## src/rtl/overlay_pixel_mixer_if.sv

```systemverilog
// ============================================================================
// Module  : overlay_pixel_mixer_if
// Brief   : Overlay pixel stream from the DDR reader into the mixer FIFO.
// Revision: 1.0
// ============================================================================
`default_nettype none

interface overlay_pixel_mixer_if;
    logic [23:0] pixelIn;
    logic        pixelSof;
    logic        pixelValid;
    logic        pixelReady;

    modport master (output pixelIn, pixelSof, pixelValid, input pixelReady);
    modport slave  (input pixelIn, pixelSof, pixelValid, output pixelReady);
endinterface

`default_nettype wire

```

## src/rtl/overlay_pixel_mixer.sv

```systemverilog
// ============================================================================
// Module  : overlay_pixel_mixer
// Brief   : FIFO-buffered overlay window mixer onto the HDMI pixel bus, 2-clock
//           latency. Optional macro CHROMA_KEY_EN makes KEY_COLOUR transparent.
// Revision: 1.0
// ============================================================================
`default_nettype none

module overlay_pixel_mixer #(
    parameter int          hBusWidth        = 12,
    parameter int          vBusWidth        = 12,
    parameter int          ovlWidth         = 640,
    parameter int          ovlHeight        = 480,
    parameter int          FIFO_DEPTH       = 16,
    parameter logic [23:0] BG_COLOUR        = 24'h000000,
    parameter logic [23:0] UNDERFLOW_COLOUR = 24'hFF00FF,
    parameter logic [23:0] KEY_COLOUR       = 24'h00FF00
) (
    input  logic                 clock,
    input  logic                 masterReset_n,
    input  logic [hBusWidth-1:0] hCount,
    input  logic [vBusWidth-1:0] vCount,
    input  logic                 deIn,
    input  logic                 frameStart,
    input  logic [hBusWidth-1:0] xStart,
    input  logic [vBusWidth-1:0] yStart,
    overlay_pixel_mixer_if.slave pix,
    input  logic                 clearUnderflow,
    output logic [23:0]          dataOut,
    output logic                 deOut,
    output logic                 underflow
);

    localparam int AW   = (FIFO_DEPTH > 1) ? $clog2(FIFO_DEPTH) : 1;
    localparam int CW   = AW + 1;
    localparam int NPIX = ovlWidth * ovlHeight;
    localparam int PCW  = (NPIX > 1) ? $clog2(NPIX) : 1;
    localparam logic [CW-1:0]  c_DEPTH = CW'(FIFO_DEPTH);
    localparam logic [PCW-1:0] c_LAST  = PCW'(NPIX - 1);

    typedef enum logic [1:0] {
        WAIT_SOF = 2'd0,
        ACTIVE   = 2'd1,
        FLUSH    = 2'd2
    } state_t;

    state_t               r_state;
    state_t               w_nextState;
    logic [24:0]          r_mem [FIFO_DEPTH];
    logic [AW-1:0]        r_wrPtr;
    logic [AW-1:0]        r_rdPtr;
    logic [CW-1:0]        r_count;
    logic                 r_rstDone;
    logic [hBusWidth-1:0] r_xS;
    logic [vBusWidth-1:0] r_yS;
    logic [PCW-1:0]       r_pixCnt;
    logic [23:0]          r_s1Data;
    logic                 r_s1De;
    logic [23:0]          r_dataOut;
    logic                 r_deOut;
    logic                 r_underflow;

    logic                 w_empty;
    logic                 w_ready;
    logic [24:0]          w_head;
    logic [hBusWidth:0]   w_xEnd;
    logic [vBusWidth:0]   w_yEnd;
    logic                 w_inWin;
    logic                 w_popReq;
    logic                 w_underEvt;
    logic                 w_winPop;
    logic                 w_badSof;
    logic                 w_consume;
    logic                 w_keyHit;
    logic                 w_discard;
    logic                 w_latch;
    logic                 w_push;
    logic                 w_pop;
    logic [23:0]          w_s1Next;

    assign w_empty        = (r_count == '0);
    assign w_ready        = r_rstDone && (r_count < c_DEPTH);
    assign w_head         = r_mem[r_rdPtr];
    assign pix.pixelReady = w_ready;

    // One extra bit on the window end so a window touching the counter limit cannot wrap.
    assign w_xEnd  = {1'b0, r_xS} + (hBusWidth+1)'(ovlWidth - 1);
    assign w_yEnd  = {1'b0, r_yS} + (vBusWidth+1)'(ovlHeight - 1);
    assign w_inWin = deIn && !frameStart
                  && ({1'b0, hCount} >= {1'b0, r_xS}) && ({1'b0, hCount} <= w_xEnd)
                  && ({1'b0, vCount} >= {1'b0, r_yS}) && ({1'b0, vCount} <= w_yEnd);

    assign w_popReq   = w_inWin && (r_state == ACTIVE);
    assign w_underEvt = w_popReq && w_empty;
    assign w_winPop   = w_popReq && !w_empty;
    // A start-of-image beat mid-image is left in the FIFO so the next image stays intact.
    assign w_badSof   = w_winPop && w_head[24] && (r_pixCnt != '0);
    assign w_consume  = w_winPop && !w_badSof;
    assign w_pop      = w_consume || w_discard;

`ifdef CHROMA_KEY_EN
    assign w_keyHit = (w_head[23:0] == KEY_COLOUR);
`else
    assign w_keyHit = (w_head[23:0] == KEY_COLOUR) & 1'b0;
`endif

    always_comb begin
        w_nextState = r_state;
        w_discard   = 1'b0;
        w_latch     = 1'b0;
        w_push      = pix.pixelValid && w_ready;
        case (r_state)
            WAIT_SOF: begin
                w_discard = !w_empty && !w_head[24];
                if (frameStart) begin
                    w_latch     = 1'b1;
                    w_nextState = ACTIVE;
                end
            end
            ACTIVE: begin
                if (frameStart || w_badSof) begin
                    w_nextState = FLUSH;
                end else if (w_winPop && (r_pixCnt == c_LAST)) begin
                    w_nextState = WAIT_SOF;
                end
            end
            FLUSH: begin
                if (!w_empty && w_head[24]) begin
                    w_nextState = WAIT_SOF;
                end else begin
                    w_discard = !w_empty;
                    if (w_push && pix.pixelSof) begin
                        w_nextState = WAIT_SOF;
                    end else begin
                        w_push = 1'b0;
                    end
                end
            end
            default: w_nextState = WAIT_SOF;
        endcase
    end

    always_comb begin
        w_s1Next = BG_COLOUR;
        if (w_consume) begin
            w_s1Next = w_keyHit ? BG_COLOUR : w_head[23:0];
        end else if (w_underEvt || w_badSof) begin
            w_s1Next = UNDERFLOW_COLOUR;
        end
    end

    always_ff @(posedge clock or negedge masterReset_n) begin
        if (!masterReset_n) begin
            r_state <= WAIT_SOF;
        end else begin
            r_state <= w_nextState;
        end
    end

    always_ff @(posedge clock) begin
        if (w_push) begin
            r_mem[r_wrPtr] <= {pix.pixelSof, pix.pixelIn};
        end
    end

    always_ff @(posedge clock or negedge masterReset_n) begin
        if (!masterReset_n) begin
            r_wrPtr     <= '0;
            r_rdPtr     <= '0;
            r_count     <= '0;
            r_rstDone   <= 1'b0;
            r_xS        <= '0;
            r_yS        <= '0;
            r_pixCnt    <= '0;
            r_s1Data    <= BG_COLOUR;
            r_s1De      <= 1'b0;
            r_dataOut   <= BG_COLOUR;
            r_deOut     <= 1'b0;
            r_underflow <= 1'b0;
        end else begin
            r_rstDone <= 1'b1;
            if (w_push) r_wrPtr <= r_wrPtr + 1'b1;
            if (w_pop)  r_rdPtr <= r_rdPtr + 1'b1;
            r_count <= r_count + CW'(w_push) - CW'(w_pop);
            if (w_latch) begin
                r_xS     <= xStart;
                r_yS     <= yStart;
                r_pixCnt <= '0;
            end else if (w_consume) begin
                r_pixCnt <= (r_pixCnt == c_LAST) ? '0 : r_pixCnt + 1'b1;
            end
            r_s1Data  <= w_s1Next;
            r_s1De    <= deIn;
            r_dataOut <= r_s1Data;
            r_deOut   <= r_s1De;
            if (w_underEvt || w_badSof) begin
                r_underflow <= 1'b1;
            end else if (clearUnderflow) begin
                r_underflow <= 1'b0;
            end
        end
    end

    assign dataOut   = r_dataOut;
    assign deOut     = r_deOut;
    assign underflow = r_underflow;

endmodule

`default_nettype wire

```

## src/flat_wrapper.sv

```systemverilog
// flat-port wrapper written by rule: the top's interface ports become plain ports
module overlay_pixel_mixer_flat 
#(
    parameter int          hBusWidth        = 12,
    parameter int          vBusWidth        = 12,
    parameter int          ovlWidth         = 640,
    parameter int          ovlHeight        = 480,
    parameter int          FIFO_DEPTH       = 16,
    parameter logic [23:0] BG_COLOUR        = 24'h000000,
    parameter logic [23:0] UNDERFLOW_COLOUR = 24'hFF00FF,
    parameter logic [23:0] KEY_COLOUR       = 24'h00FF00
)
  (clock, masterReset_n, hCount, vCount, deIn, frameStart, xStart, yStart, clearUnderflow, dataOut, deOut, underflow, pix_pixelIn, pix_pixelSof, pix_pixelValid, pix_pixelReady);
  overlay_pixel_mixer_if pix_i ();
  input  logic clock;
  input  logic masterReset_n;
  input  logic [hBusWidth-1:0] hCount;
  input  logic [vBusWidth-1:0] vCount;
  input  logic deIn;
  input  logic frameStart;
  input  logic [hBusWidth-1:0] xStart;
  input  logic [vBusWidth-1:0] yStart;
  input  logic clearUnderflow;
  output logic [23:0] dataOut;
  output logic deOut;
  output logic underflow;
  input wire logic [$bits(pix_i.pixelIn)-1:0] pix_pixelIn;
  input wire logic [$bits(pix_i.pixelSof)-1:0] pix_pixelSof;
  input wire logic [$bits(pix_i.pixelValid)-1:0] pix_pixelValid;
  output wire logic [$bits(pix_i.pixelReady)-1:0] pix_pixelReady;
  assign pix_i.pixelIn = pix_pixelIn;
  assign pix_i.pixelSof = pix_pixelSof;
  assign pix_i.pixelValid = pix_pixelValid;
  assign pix_pixelReady = pix_i.pixelReady;
  overlay_pixel_mixer #(.hBusWidth(hBusWidth), .vBusWidth(vBusWidth), .ovlWidth(ovlWidth), .ovlHeight(ovlHeight), .FIFO_DEPTH(FIFO_DEPTH), .BG_COLOUR(BG_COLOUR), .UNDERFLOW_COLOUR(UNDERFLOW_COLOUR), .KEY_COLOUR(KEY_COLOUR)) u_core (.clock(clock), .masterReset_n(masterReset_n), .hCount(hCount), .vCount(vCount), .deIn(deIn), .frameStart(frameStart), .xStart(xStart), .yStart(yStart), .pix(pix_i), .clearUnderflow(clearUnderflow), .dataOut(dataOut), .deOut(deOut), .underflow(underflow));
endmodule
```

## config.mk

```make
export PLATFORM = asap7
export DESIGN_NAME = overlay_pixel_mixer_flat
export DESIGN_NICKNAME = d
export VERILOG_FILES = /design/src/rtl/overlay_pixel_mixer_if.sv /design/src/rtl/overlay_pixel_mixer.sv /design/src/flat_wrapper.sv
export SDC_FILE = /design/constraint.sdc
export NUM_CORES = 1
export LEC_CHECK = 0
export ABC_AREA = 1
export BUFFER_PORTS_ARGS = -buffer_cell BUFx2_ASAP7_75t_R
export CORE_MARGIN = 1.5
export CORE_UTILIZATION = 56
export CORNER = WC
export DETAILED_ROUTE_END_ITERATION = 8
export PLACE_DENSITY = 0.78
export SLEW_MARGIN = 20
export SYNTH_ARGS = -nofsm -noshare
export SYNTH_HDL_FRONTEND = slang
export SYNTH_SLANG_ARGS = --single-unit
```

## constraint.sdc

```tcl
# times in ps, capacitances in fF
create_clock -name clock -period 780 [get_ports clock]
set_input_delay 156 -clock clock [delete_from_list [all_inputs] [get_ports clock]]
set_output_delay 156 -clock clock [all_outputs]
set_load 3 [all_outputs]
```

# Word-level counts from Yosys, hierarchy flattened
# Memory sizes are Yosys's and may differ from the RTL's.
# Cells that the tools add are included.
# word_totals
mem_count,1
latchBits,0
regBits,110
input_bits,79
romBits,0
wordCells,84
ramBits,400
# mem_list
memory,depth,word_bits,read_ports,rd_clocked_by_memory_dff,wr,line_no,rtl
u_core.r_mem,16,25,1,0,1,overlay_pixel_mixer.sv:49,logic [24:0] r_mem [FIFO_DEPTH];
# classes
order_cmp,5
add_sub_neg,7
bitwise,0
shifts,0
n_mul,0
mux,22
reduce_logical,30
div,0
n_eq_ne,6
# ops
cell,n
19-bit 2-to-1 mux,3
24-bit 2-to-1 mux,2
12-bit by 13-bit less-or-equal comparator with 1-bit output,2
12-bit >= comparator,2
19-bit by 1-bit adder with 19-bit output (second input constant),1
19-bit == test (second input constant),1
19-bit nonzero test,1
1-bit logical AND,17
12-bit by 10-bit adder with 13-bit output (second input constant),1
12-bit by 9-bit adder with 13-bit output (second input constant),1
1-bit 2-to-1 mux,10
2-bit 2-to-1 mux,5
4-bit by 1-bit adder with 4-bit output (second input constant),2
2-bit case mux with 3 select lines,1
5-bit by 1-bit adder with 5-bit output,1
5-bit logical NOT,1
5-bit < comparator (second input constant),1
5-bit by 1-bit subtractor with 5-bit output,1
1-bit logical NOT,4
2-bit nonzero test,2
1-bit logical OR,3
3-bit by 1-bit inequality test with 1-bit output (second input constant),1
3-bit inequality test (second input constant),1
3-bit AND reduction,1
5 further kinds,5

# Longest topological paths before layout
# Gate-level depths: netlist (run 1).
# depth
ltp_word,14
mapped_depth,22
ltp_nobuf,21

# Worst setup path before layout (run 1)
# OpenSTA, ideal clock, no wires.
# synth_timing
path_type,register -> register
start,register u_core.r_xS[0]
end,register u_core.r_count[4]
synth_period_minus_slack_ps,859.9
path_buffers,2
setup_slack_ps,-79.9
arrival_time_ps,825.6
path_stages_with_launch,23
path_cell_list,DFFASRHQNx1 -> BUFx6f -> NAND2x2 -> NOR2x2 -> NAND2x2 -> INVx2 -> NOR2x1 -> XOR2x1 -> NOR2x1 -> INVx1 -> NOR2x1 -> NAND2x1 -> NOR2x1 -> OAI21x1 -> NOR3x1 -> BUFx2 -> OAI21x1 -> AO21x1 -> FAx1 -> NAND2x1 -> NOR2x1 -> AO21x1 -> XOR2x2
# synth_via
elab_chain_cells,13
elab_cells_between_ends,15
cone_classes,add/sub: 2; order compare: 2; reduce/logical: 11
# synth_lines
element,line_no,rtl
start: declaration,overlay_pixel_mixer.sv:54,logic [hBusWidth-1:0] r_xS;
start signal: assignment,overlay_pixel_mixer.sv:186,r_xS <= xStart;
12-bit by 10-bit adder with 13-bit output or 12-bit >= comparator (tied branches),"overlay_pixel_mixer.sv:87, overlay_pixel_mixer.sv:90",
12-bit by 13-bit less-or-equal comparator with 1-bit output or 1-bit logical AND (tied branches),overlay_pixel_mixer.sv:90,"&& ({1'b0, hCount} >= {1'b0, r_xS}) && ({1'b0, hCount} <= w_xEnd)"
1-bit logical AND *,overlay_pixel_mixer.sv:90,
1-bit logical AND * (2 in a row),overlay_pixel_mixer.sv:91,"&& ({1'b0, vCount} >= {1'b0, r_yS}) && ({1'b0, vCount} <= w_yEnd);"
1-bit logical AND *,overlay_pixel_mixer.sv:93,assign w_popReq = w_inWin && (r_state == ACTIVE);
1-bit logical AND *,overlay_pixel_mixer.sv:95,assign w_winPop = w_popReq && !w_empty;
1-bit logical AND (2 in a row),overlay_pixel_mixer.sv:97,assign w_badSof = w_winPop && w_head[24] && (r_pixCnt != '0);
1-bit logical NOT,overlay_pixel_mixer.sv:98,assign w_consume = w_winPop && !w_badSof;
1-bit logical AND *,overlay_pixel_mixer.sv:98,
1-bit logical OR *,overlay_pixel_mixer.sv:99,assign w_pop = w_consume || w_discard;
5-bit by 1-bit subtractor with 5-bit output *,overlay_pixel_mixer.sv:184,r_count <= r_count + CW'(w_push) - CW'(w_pop);
end signal: assignment,overlay_pixel_mixer.sv:184,
end: declaration,overlay_pixel_mixer.sv:52,logic [CW-1:0] r_count;
# Mark *: on every way between the ends. The rest lies on a longest branch, timed or not.
# A chain may end at the register's enable or synchronous reset.

# Worst setup path after layout (run 1)
# layout_timing
start,register u_core.r_xS[3]
end,register u_core.r_count[3]
# The elaborated chain is that of the path after synthesis.

==> summary.md, run 1 <==
| Metric | Value |
|---|---|
| Post-synthesis cell type count | `43` |
| Fraction of layout cells with a size suffix above 1 | `0.2127` |
| Most frequent cells in the layout | `456 x INVx1, 400 x DFFHQNx1, 347 x OAI21x1, 339 x AO21x1, 276 x NAND2x1` |
| Clk_skew | `about 22 ps` |
| #FFs+latches synth | `slightly above 500` |
| Final hold violations | `0` |
| DIE WIDTH | `between 20 and 30 um` |
| Worst Path Max Fanout | `4` |
| Sequential share of the synthesized area | `0.4107` |
| I/O pin cnt | `106` |
| CP max stage delay | `122 ps` |
| Initial Utilization | `0.5680` |
| Worst Slack Setup Final | `-32.70 ps` |
| CP most frequent cell | `OAI21x1` |
| Arrival time worst endpoint | `between 900 and 1000 ps` |
| Synth area leader | `DFFHQNx1` |
| Avg WL per Cell | `~2.5 um` |
| Post-DP Area | `approximately 400 um2` |
| Rel. slew slack | `0.2148` |
| Core area | `678.8 um2` |
| Via/cell ratio | `~8` |
| Post-route ant nets | `0` |
| Area of the mapped netlist | `385.6 um2` |
| CTS buffer count | `28` |
| Slew Limit Fails | `0` |
| Die Area | `about 850 um2` |
| Max cap viols | `0` |
| M4 wire len | `1.212 mm` |
| Syn avg cell area | `0.1269 um2` |
| Vias in the first global route | `24848` |
| Total Power | `0.003146 W` |
| Worst slew pin tran | `251.3 ps` |
| Final wirelength | `8.724 mm` |
| RSZ-0062 raised after global routing | `true` |
| Worst EP required | `roughly 890 ps` |
| Post-synthesis cell count | `3038` |
| Startpoint types | `flip-flop` |
| Achievable frequency | `around 1200 MHz` |
| Cell Pwr Density | `7523 mW/mm2` |
| DR pass1 iterations | `6` |
| Hold Slack | `roughly 12 ps` |
| Final setup vio count | `3` |
| WL M2 | `2.902 mm` |
| Failing checks | `negative setup slack` |
| First-pass GRT wire length | `roughly 13 mm` |
| DRC violations left | `0` |
| H-tree depth | `1` |
| Final nets | `3332` |
| Overall Global Routing Usage | `0.1188` |
| Hold Crit Class | `in2reg` |
| Max stage delay cell, worst path | `DFFASRHQNx1` |
| CTS tree | `built` |
| Clk pin slew, worst setup/hold paths | `25 ps` |
| Vias post-DR | `about 28000` |
| Clock sinks | `just over 500` |
| Die H | `between 20 and 30 um` |
| GPL Wtd Cong | `0.5972` |
| HPWL after detailed placement | `5.847 mm` |
| Setup TNS | `-77.25 ps` |
| Antenna fix cells | `0` |
| PortBufs | `105` |
| Area growth syn-to-layout | `8.451%` |
| Worst skew pair latency | `151 ps` |
| FF-to-FF setup slack | `-33 ps` |
| Hold buffer count at cts | `0` |
| Largest net degree at the start of global routing | `62` |
| Rows | `96` |
| Ys Warns | `1` |
| Area share of the largest cell type after synthesis | `0.3025` |
| Dpl ws | `-24.98 ps` |
| 1st-iter DRT viols | `554` |
| Critical Path, Cell by Cell | `BUFx2 > AND2x2 > NAND2x1 > OAI21x1 > NAND2x1 > AOI21x1 > OAI21x1 > NOR2x1 > NAND2x1 > BUFx2 > NOR2x1 > OAI21x1 > NOR3x1 > OAI21x1 > AO21x1 > FAx1 > BUFx3 > BUFx2 > AO21x1 > XNOR2x2` |
| Synth area leaders | `DFFHQNx1 30%, DFFASRHQNx1 11%, OAI21x1 10%` |
| Root buffer cell | `BUFx8` |
| Leak pwr | `4689 nW` |
| CTS Buffer Depth | `3` |
| CP endpoint kind | `flip-flop` |
| Total grt overflow | `0` |
| WL M3 | `~4.5 mm` |
| VDD IR-drop max | `between 3000 and 4000 uV` |
| WS Path Type | `reg2reg` |
| Most common library cell in the layout ignoring fill and taps | `INVx1` |
| Outcome | `finished, violations left` |
| Fin area | `~420 um2` |
| Crit share post-route | `1.042` |
| Tmin final | `812.7 ps` |
-- critical path: cells and delay by family, from the launching register on --
kind	cells	cell delay, ps
and+or+nand+nor	7	200
adders and majority gates	1	37
buffers and inverters	4	161
xor gates and xnor gates	1	44
AOI/OAI and AO/OA	7	206
DFF	1	122
-- where the power goes --
part	internal, W	switching [W]
clock network	0.000237	0.000211
registers	0.000992	0.000116
logic	0.000707	0.000878
-- synth_stat cells (all sizes together) --
library cell	instances
AO32	2
OR4	3
AOI21	95
AND3	19
XNOR2	9
OA21	194
OR3	92
AOI211	1
OA211	18
AND2	40
NOR2	199
NAND3	22
OAI22	3
AO21	339
INV	472
AND5	3
DFFASRHQN	110
AND4	5
MAJ	8
AO221	76
OA22	11
NAND2	290
AOI221	4
AO22	8
DFFHQN	400
XOR2	25
OAI21	347
AOI22	3
OR2	2
NOR3	9
BUF	227
FA	1
TIEHI	1
-- path summary, 6_finish.rpt --
path | from | cells past startpoint | endpoint
max reg2reg | u_core.r_xS[3] | 20 | u_core.r_count[3]
min in group asynchronous | masterReset_n | 1 | u_core.r_pixCnt[15]
max in group asynchronous | masterReset_n | 2 | u_core.dataOut[18]
min reg2reg | u_core.r_s1Data[1] | 1 | u_core.dataOut[1]
min | deIn | 1 | u_core.r_s1De
max | u_core.r_xS[3] | 20 | u_core.r_count[3]
-- cell families (layout without fill, tap and decap cells) --
group                      Yosys count  after routing  synth area share
adders and majority gates            9              9          0.003252
DFF                                510            510            0.4107
AOI/OAI and AO/OA                 1101           1101            0.3085
and+or+nand+nor                    684            685            0.1645
other                                1            111         0.0001134
xor gates and xnor gates            34             34           0.01418
buffers and inverters              699            822           0.09877
-- stage by stage --
stage	std cells	util
3_3_place_gp	3435	0.5921
5_1_grt	3513	0.6160
3_5_place_dp	3441	0.5936
2_1_floorplan	3148	-
6_report	3513	0.6160
4_1_cts	3498	0.6129
-- layer usage --
| metal | vias to the layer above | track usage | part of all wire |
|---|---|---|---|
| M7 | - | 0 | 0 |
| M3 | 2073 | 0.2575 | 0.51 |
| M1 | 10228 | - | - |
| M5 | 2 | 0.01379 | 0.016 |
| M4 | 173 | 0.02474 | 0.14 |
| M6 | 2 | 0 | 0 |
| M2 | 15087 | 0.2781 | 0.33 |
-- sequential cells by signal, indices dropped and copies added (netlist names), 4 cells and up --
| signal | flops |
|---|---|
| u_core.dataOut | 24 |
| u_core.r_pixCnt | 19 |
| u_core.r_wrPtr | 4 |
| u_core.r_rdPtr | 4 |
| u_core.r_mem | 400 |
| u_core.r_s1Data | 24 |
| u_core.r_yS | 12 |
| u_core.r_xS | 12 |
| u_core.r_count | 5 |
-- layout make-up --
cell class	instances	area, um2
multi-input cells	1829	189.7
clock buffers	41	10.95
clock inverters	9	1.210
inverters	472	21.21
tie cells	111	4.855
repair buffers	300	24.83
fillers	3315	260.7
well taps	241	7.028
flip-flops and latches	510	158.3
-- repair_timing --
action / 4_1_cts / 5_1_grt
setup buffers: 7 / 12
setup endpoints to repair: 78 / 174
resized for setup: 12 / 14
pin swaps: 16 / 7
gates cloned: 0 / 1
hold endpoints to repair: 0 / 0
No activity file was read; power rests on OpenSTA's default activity.
==> run 2, diff against run 1 <==
HOLD_SLACK_MARGIN = 12.0   (was unset)
==> run 2 against run 1 <==
Effect of this change: first-iteration DRC count increased by 4.2%; critical path type unchanged; die area stayed put; count of clock-buffer cells in the layout unchanged; total power hardly changed; clock skew up 1.0 ps; largest cell class unchanged; wire length down 0.11%; via count is 0.41% lower; largest power group unchanged; worst setup slack worse by 0.22 ps; clock power is essentially flat; core utilization hardly changed; the flow still finishes with violations (negative setup slack).
==> summary.md, run 2 (synthesized netlist as in run 1, its figures left out) <==
| Metric | Value |
|---|---|
| Most common library cell in the layout ignoring fill and taps | `INVx1` |
| Antenna fix cells | `0` |
| RSZ-0062 raised after global routing | `true` |
| Rows | `96` |
| Crit share post-route | `1.042` |
| Failing checks | `negative setup slack` |
| Root buffer cell | `BUFx8` |
| Outcome | `finished, violations left` |
| Final setup vio count | `3` |
| Setup TNS | `-80.95 ps` |
| Largest net degree at the start of global routing | `62` |
| Hold Crit Class | `in2reg` |
| Tmin final | `812.9 ps` |
| CTS tree | `built` |
| Vias post-DR | `27452` |
| CP Launch Point | `u_core.r_xS[3]` |
| H-tree depth | `1` |
| GPL Wtd Cong | `approximately 0.6` |
| VDD IR-drop max | `3325 uV` |
| Area growth syn-to-layout | `8.470%` |
| Reg with most FFs | `u_core.r_mem` |
| Worst EP required | `887 ps` |
| Clk_skew | `22.52 ps` |
| Avg WL per Cell | `~2.5 um` |
| DIE WIDTH | `29.24 um` |
| Max cap viols | `0` |
| Die Area | `854.9 um2` |
| DRC violations left | `0` |
| DR pass1 iterations | `6` |
| Core area | `approximately 680 um2` |
| Worst Min Path Start | `yStart[3]` |
| Hold EP | `u_core.r_yS[3]` |
| FF-to-FF setup slack | `-33 ps` |
| Total grt overflow | `0` |
| Startpoint types | `flip-flop` |
| Final hold violations | `0` |
| Initial Utilization | `0.5680` |
| CTS Buffer Depth | `3` |
| First-pass GRT wire length | `13.31 mm` |
| Overall Global Routing Usage | `0.1188` |
| Post-DP Area | `402.9 um2` |
| Achievable frequency | `1230 MHz` |
| Arrival time worst endpoint | `920 ps` |
| Vias in the first global route | `24851` |
| Leak pwr | `4690 nW` |
| Fraction of layout cells with a size suffix above 1 | `0.2130` |
| Most frequent cells in the layout | `456 x INVx1, 400 x DFFHQNx1, 347 x OAI21x1, 339 x AO21x1, 276 x NAND2x1` |
| Via/cell ratio | `just under 8` |
| Hold Path Cell Cnt | `2` |
| RR Startpoint | `u_core.r_xS[3]` |
| Rel. slew slack | `0.2148` |
| Worst Path Max Fanout | `4` |
| Worst slew pin tran | `251.3 ps` |
| PortBufs | `around 110` |
| Reg2Reg Depth | `20` |
| Slew Limit Fails | `0` |
| Final wirelength | `8.714 mm` |
| Clk pin slew, worst setup/hold paths | `25 ps` |
| I/O pin cnt | `106` |
| Fin util | `0.6161` |
| HPWL after detailed placement | `5.847 mm` |
| Multi-input gate area | `189.7 um2` |
| Clock sinks | `510` |
| Worst Slack Setup Final | `-32.92 ps` |
| Post-route ant nets | `0` |
| WS Path Type | `reg2reg` |
| Cell Pwr Density | `7520 mW/mm2` |
| Fill cell count | `3314` |
| Register Area | `158.3 um2` |
| Max FFs per register | `400` |
| 1st-iter DRT viols | `577` |
| Die H | `slightly below 30 um` |
| Final nets | `roughly 3300` |
| CTS buffer count | `28` |
| Fin area | `418.2 um2` |
| FF-to-FF End | `u_core.r_count[3]` |
| Worst skew pair latency | `152 ps` |
| CP endpoint kind | `flip-flop` |
run 2: cell count changes in the layout (fill, tap and decap cells not counted), sizes merged:
cell	previous run	this run
BUF	341	342
run 2: worst max path at each step:
stage                              endpoint  cells past startpoint  slack [ps]
after floorplan           u_core.r_count[4]                     21         -65
after global placement    u_core.r_count[4]                     20          -8
after detailed placement  u_core.r_count[4]                     21         -25
after CTS                 u_core.r_count[4]                     21         -27
after global routing      u_core.r_count[3]                     18         -45
final                     u_core.r_count[3]                     20         -33
run 2: cell type report:
type | instances | share of cell area
clock buffers | 41 | 0.02618
clock inverters | 9 | 0.002894
inverters | 472 | 0.05072
multi-input cells | 1829 | 0.4537
flip-flops and latches | 510 | 0.3786
well taps | 241 | 0.01680
tie cells | 111 | 0.01161
repair buffers | 301 | 0.05954
run 2: repair_timing:
item,in CTS,in global routing
endpoints found under the hold margin,1,0
setup endpoints to repair,78,174
cloned,0,1
hold buffers,1,0
resized for setup,12,14
setup buffers,7,12
pin swaps,16,7
run 2: critical path: stages (launching register included):
cell and delay [ps]:
DFFASRHQNx1 122, BUFx2 51, AND2x2 33, NAND2x1 25, OAI21x1 29, NAND2x1 36
AOI21x1 22, OAI21x1 28, NOR2x1 31, NAND2x1 32, BUFx2 34, NOR2x1 15
OAI21x1 29, NOR3x1 30, OAI21x1 26, AO21x1 37, FAx1 37, BUFx3 44
BUFx2 31, AO21x1 34, XNOR2x2 44
run 2: metrics by stage:
step | worst slack, ps | instances | hold slack (ps) | power, W
finish | -32.92 | 3514 | 38.15 | 0.003145
CTS | -27.26 | 3499 | 31.85 | 0.003115
detailed placement | -24.98 | 3441 | 67.64 | 0.002669
global route | -45.27 | 3514 | 28.74 | 0.003239
floorplan | -64.60 | 3148 | 67.23 | 0.002434
global placement | -8.303 | 3435 | 67.17 | 0.002638
run 2: power breakdown:
group,internal (W),leakage [nW],total (W),switching [W]
sequential,0.000992,1390,0.00111,0.000116
clock,0.000237,248,0.000450,0.000212
combinational,0.000707,3050,0.00159,0.000877
total,0.00194,4690,0.00315,0.00120
run 2: per-layer routing:
metal | vias to the layer above | wire length [um] | track usage | part of all wire
M5 | 2 | 142 | 0.01379 | 0.016
M2 | 15063 | 2938 | 0.2782 | 0.34
M4 | 161 | 1171 | 0.02470 | 0.13
M6 | 0 | 0 | 0 | 0
M1 | 10230 | - | - | -
M7 | - | 0 | 0 | 0
M3 | 1996 | 4461 | 0.2575 | 0.51
==> run 3, diff against run 2 <==
SKIP_CTS_REPAIR_TIMING = 1   (was unset)
==> run 3 against run 2 <==
Effect of this change: the run still ends with negative setup slack unresolved; register-to-register slack worse by 3 ps; hold slack worse by 11 ps; critical path depth is 1 higher; clock skew is 0.92 ps lower; die area stayed put.
==> summary.md, run 3 (synthesized netlist as in run 1, its figures left out) <==
| Metric | Value |
|---|---|
| Outcome | `finished, violations left` |
| Failing checks | `negative setup slack` |
| Rows | `96` |
| Antenna fix cells | `0` |
| FF-to-FF setup slack | `-36 ps` |
| Final setup vio count | `3` |
| Int Pwr | `0.001930 W` |
| Avg WL per Cell | `2.485 um` |
| Post-DP Area | `a little over 400 um2` |
| Die Area | `854.9 um2` |
| Post-route ant nets | `0` |
| Overall Global Routing Usage | `0.1185` |
| Achievable frequency | `1226 MHz` |
| Total Power | `0.003138 W` |
| Vias post-DR | `about 28000` |
| Crit share post-route | `1.046` |
| Comb power frac | `0.503` |
| Worst skew pair latency | `152 ps` |
| CTS Buffer Depth | `3` |
| Worst Path Max Fanout | `5` |
| Setup TNS | `-91.13 ps` |
| GPL Wtd Cong | `0.5972` |
| Reg with most FFs | `u_core.r_mem` |
| Final nets | `around 3300` |
| Clk pin slew, worst setup/hold paths | `26 ps` |
| Area growth syn-to-layout | `8.300%` |
| DR pass1 iterations | `5` |
| CP endpoint kind | `flip-flop` |
| Final hold violations | `0` |
| WS Path Type | `reg2reg` |
| Worst slew pin tran | `252.5 ps` |
| Final wirelength | `just under 9 mm` |
| Fin area | `about 420 um2` |
| Slew Limit Fails | `0` |
| Tmin final | `815.6 ps` |
| Switching part of the total | `0.3834` |
| Clock share of power | `0.143` |
| Fraction of layout cells with a size suffix above 1 | `0.2108` |
| Most common library cell in the layout ignoring fill and taps | `INVx1` |
| DIE WIDTH | `29.24 um` |
| Most frequent cells in the layout | `457 x INVx1, 400 x DFFHQNx1, 347 x OAI21x1, 339 x AO21x1, 277 x NAND2x1` |
| Max FFs per register | `400` |
| RSZ-0062 raised after global routing | `true` |
| Total grt overflow | `0` |
| PortBufs | `105` |
| Core area | `roughly 680 um2` |
| Hold Crit Class | `in2async` |
| H-tree depth | `1` |
| Startpoint types | `flip-flop` |
| Largest net degree at the start of global routing | `62` |
| Sequential power share | `0.353` |
| CTS buffer count | `28` |
| 1st-iter DRT viols | `600` |
| Root buffer cell | `BUFx8` |
| Clock sinks | `510` |
| I/O pin cnt | `about 110` |
| CP Launch Point | `u_core.r_xS[0]` |
| Leak pwr | `4675 nW` |
| Clk_skew | `roughly 22 ps` |
| Net Sw Power | `0.001203 W` |
| Worst Slack Setup Final | `-35.60 ps` |
| Die H | `29.24 um` |
| Cell Pwr Density | `7515 mW/mm2` |
| Max cap viols | `0` |
| Via/cell ratio | `7.838` |
| HPWL after detailed placement | `5.847 mm` |
| Vias in the first global route | `about 25000` |
| Dpl ws | `-24.98 ps` |
| VDD IR-drop max | `3323 uV` |
| DRC violations left | `0` |
| Rel. slew slack | `0.2109` |
| Arrival time worst endpoint | `923 ps` |
| CTS tree | `built` |
| Initial Utilization | `0.5680` |
| First-pass GRT wire length | `13.29 mm` |
| RR Startpoint | `u_core.r_xS[0]` |
| Worst EP required | `approximately 890 ps` |
## run 3: cell types whose count changed in the layout (fill, tap and decap cells not counted), sizes merged
cell,change
BUF,-5
## run 3: power groups by stage
stage	combinational [W]	sequential, W	clock (W)
after floorplan	0.00133	0.00110	0
after global placement	0.00151	0.00113	0
after detailed placement	0.00154	0.00113	0
after CTS	0.00155	0.00111	0.000450
after global routing	0.00164	0.00112	0.000469
final	0.00158	0.00111	0.000450
## run 3: stage by stage
stage | hold WS, ps | util | std cells
finish | 27.05 | 0.6151 | 3509
detailed placement | 67.64 | 0.5936 | 3441
global route | 28.74 | 0.6151 | 3509
floorplan | 67.23 | - | 3148
CTS | 6.524 | 0.6115 | 3491
global placement | 67.17 | 0.5921 | 3435
## run 3: worst max-delay path, cell delays in order, from the launching register on
cell and delay [ps]:
DFFASRHQNx1 107, NAND2x2 49, NOR2x2 33, BUFx3 39
OAI21x1 27, BUFx2 35, INVx1 11, AO21x1 40
INVx1 19, AOI21x1 18, NAND2x1 25, AOI21x1 20
OAI21x1 23, AOI21x1 32, NAND3x2 31, BUFx2 36
AOI21x1 22, FAx1 55, BUFx3 47, NOR2x2 17
AO21x1 36, XOR2x2 49
## run 3: path summary, 6_finish.rpt
| path | end | depth (start not counted) |
|---|---|---|
| worst max-delay path | u_core.r_count[4] | 21 |
| worst min-delay path | u_core.r_pixCnt[15] | 1 |
| worst max register to register | u_core.r_count[4] | 21 |
| worst min register to register | u_core.dataOut[1] | 1 |
| max in group asynchronous | u_core.dataOut[18] | 2 |
| min in group clock | u_core.r_xS[0] | 2 |
## run 3: cell type report
type / count / area [um2]
fillers: 3318 / 261.3
multi-input cells: 1829 / 189.6
flip-flops and latches: 510 / 158.3
repair buffers: 296 / 24.38
inverters: 472 / 21.20
clock buffers: 41 / 10.95
well taps: 241 / 7.028
tie cells: 111 / 4.855
clock inverters: 9 / 1.210
## run 3: metal layers
layer | share of wire | up-vias | routed length (um) | GRT usage
M3 | 0.51 | 1991 | 4454 | 0.2570
M4 | 0.14 | 169 | 1192 | 0.02416
M2 | 0.34 | 15116 | 2927 | 0.2784
M7 | 0.00034 | - | 3 | 0
M5 | 0.016 | 4 | 139 | 0.01356
M1 | - | 10220 | - | -
M6 | 0.00023 | 2 | 2 | 0
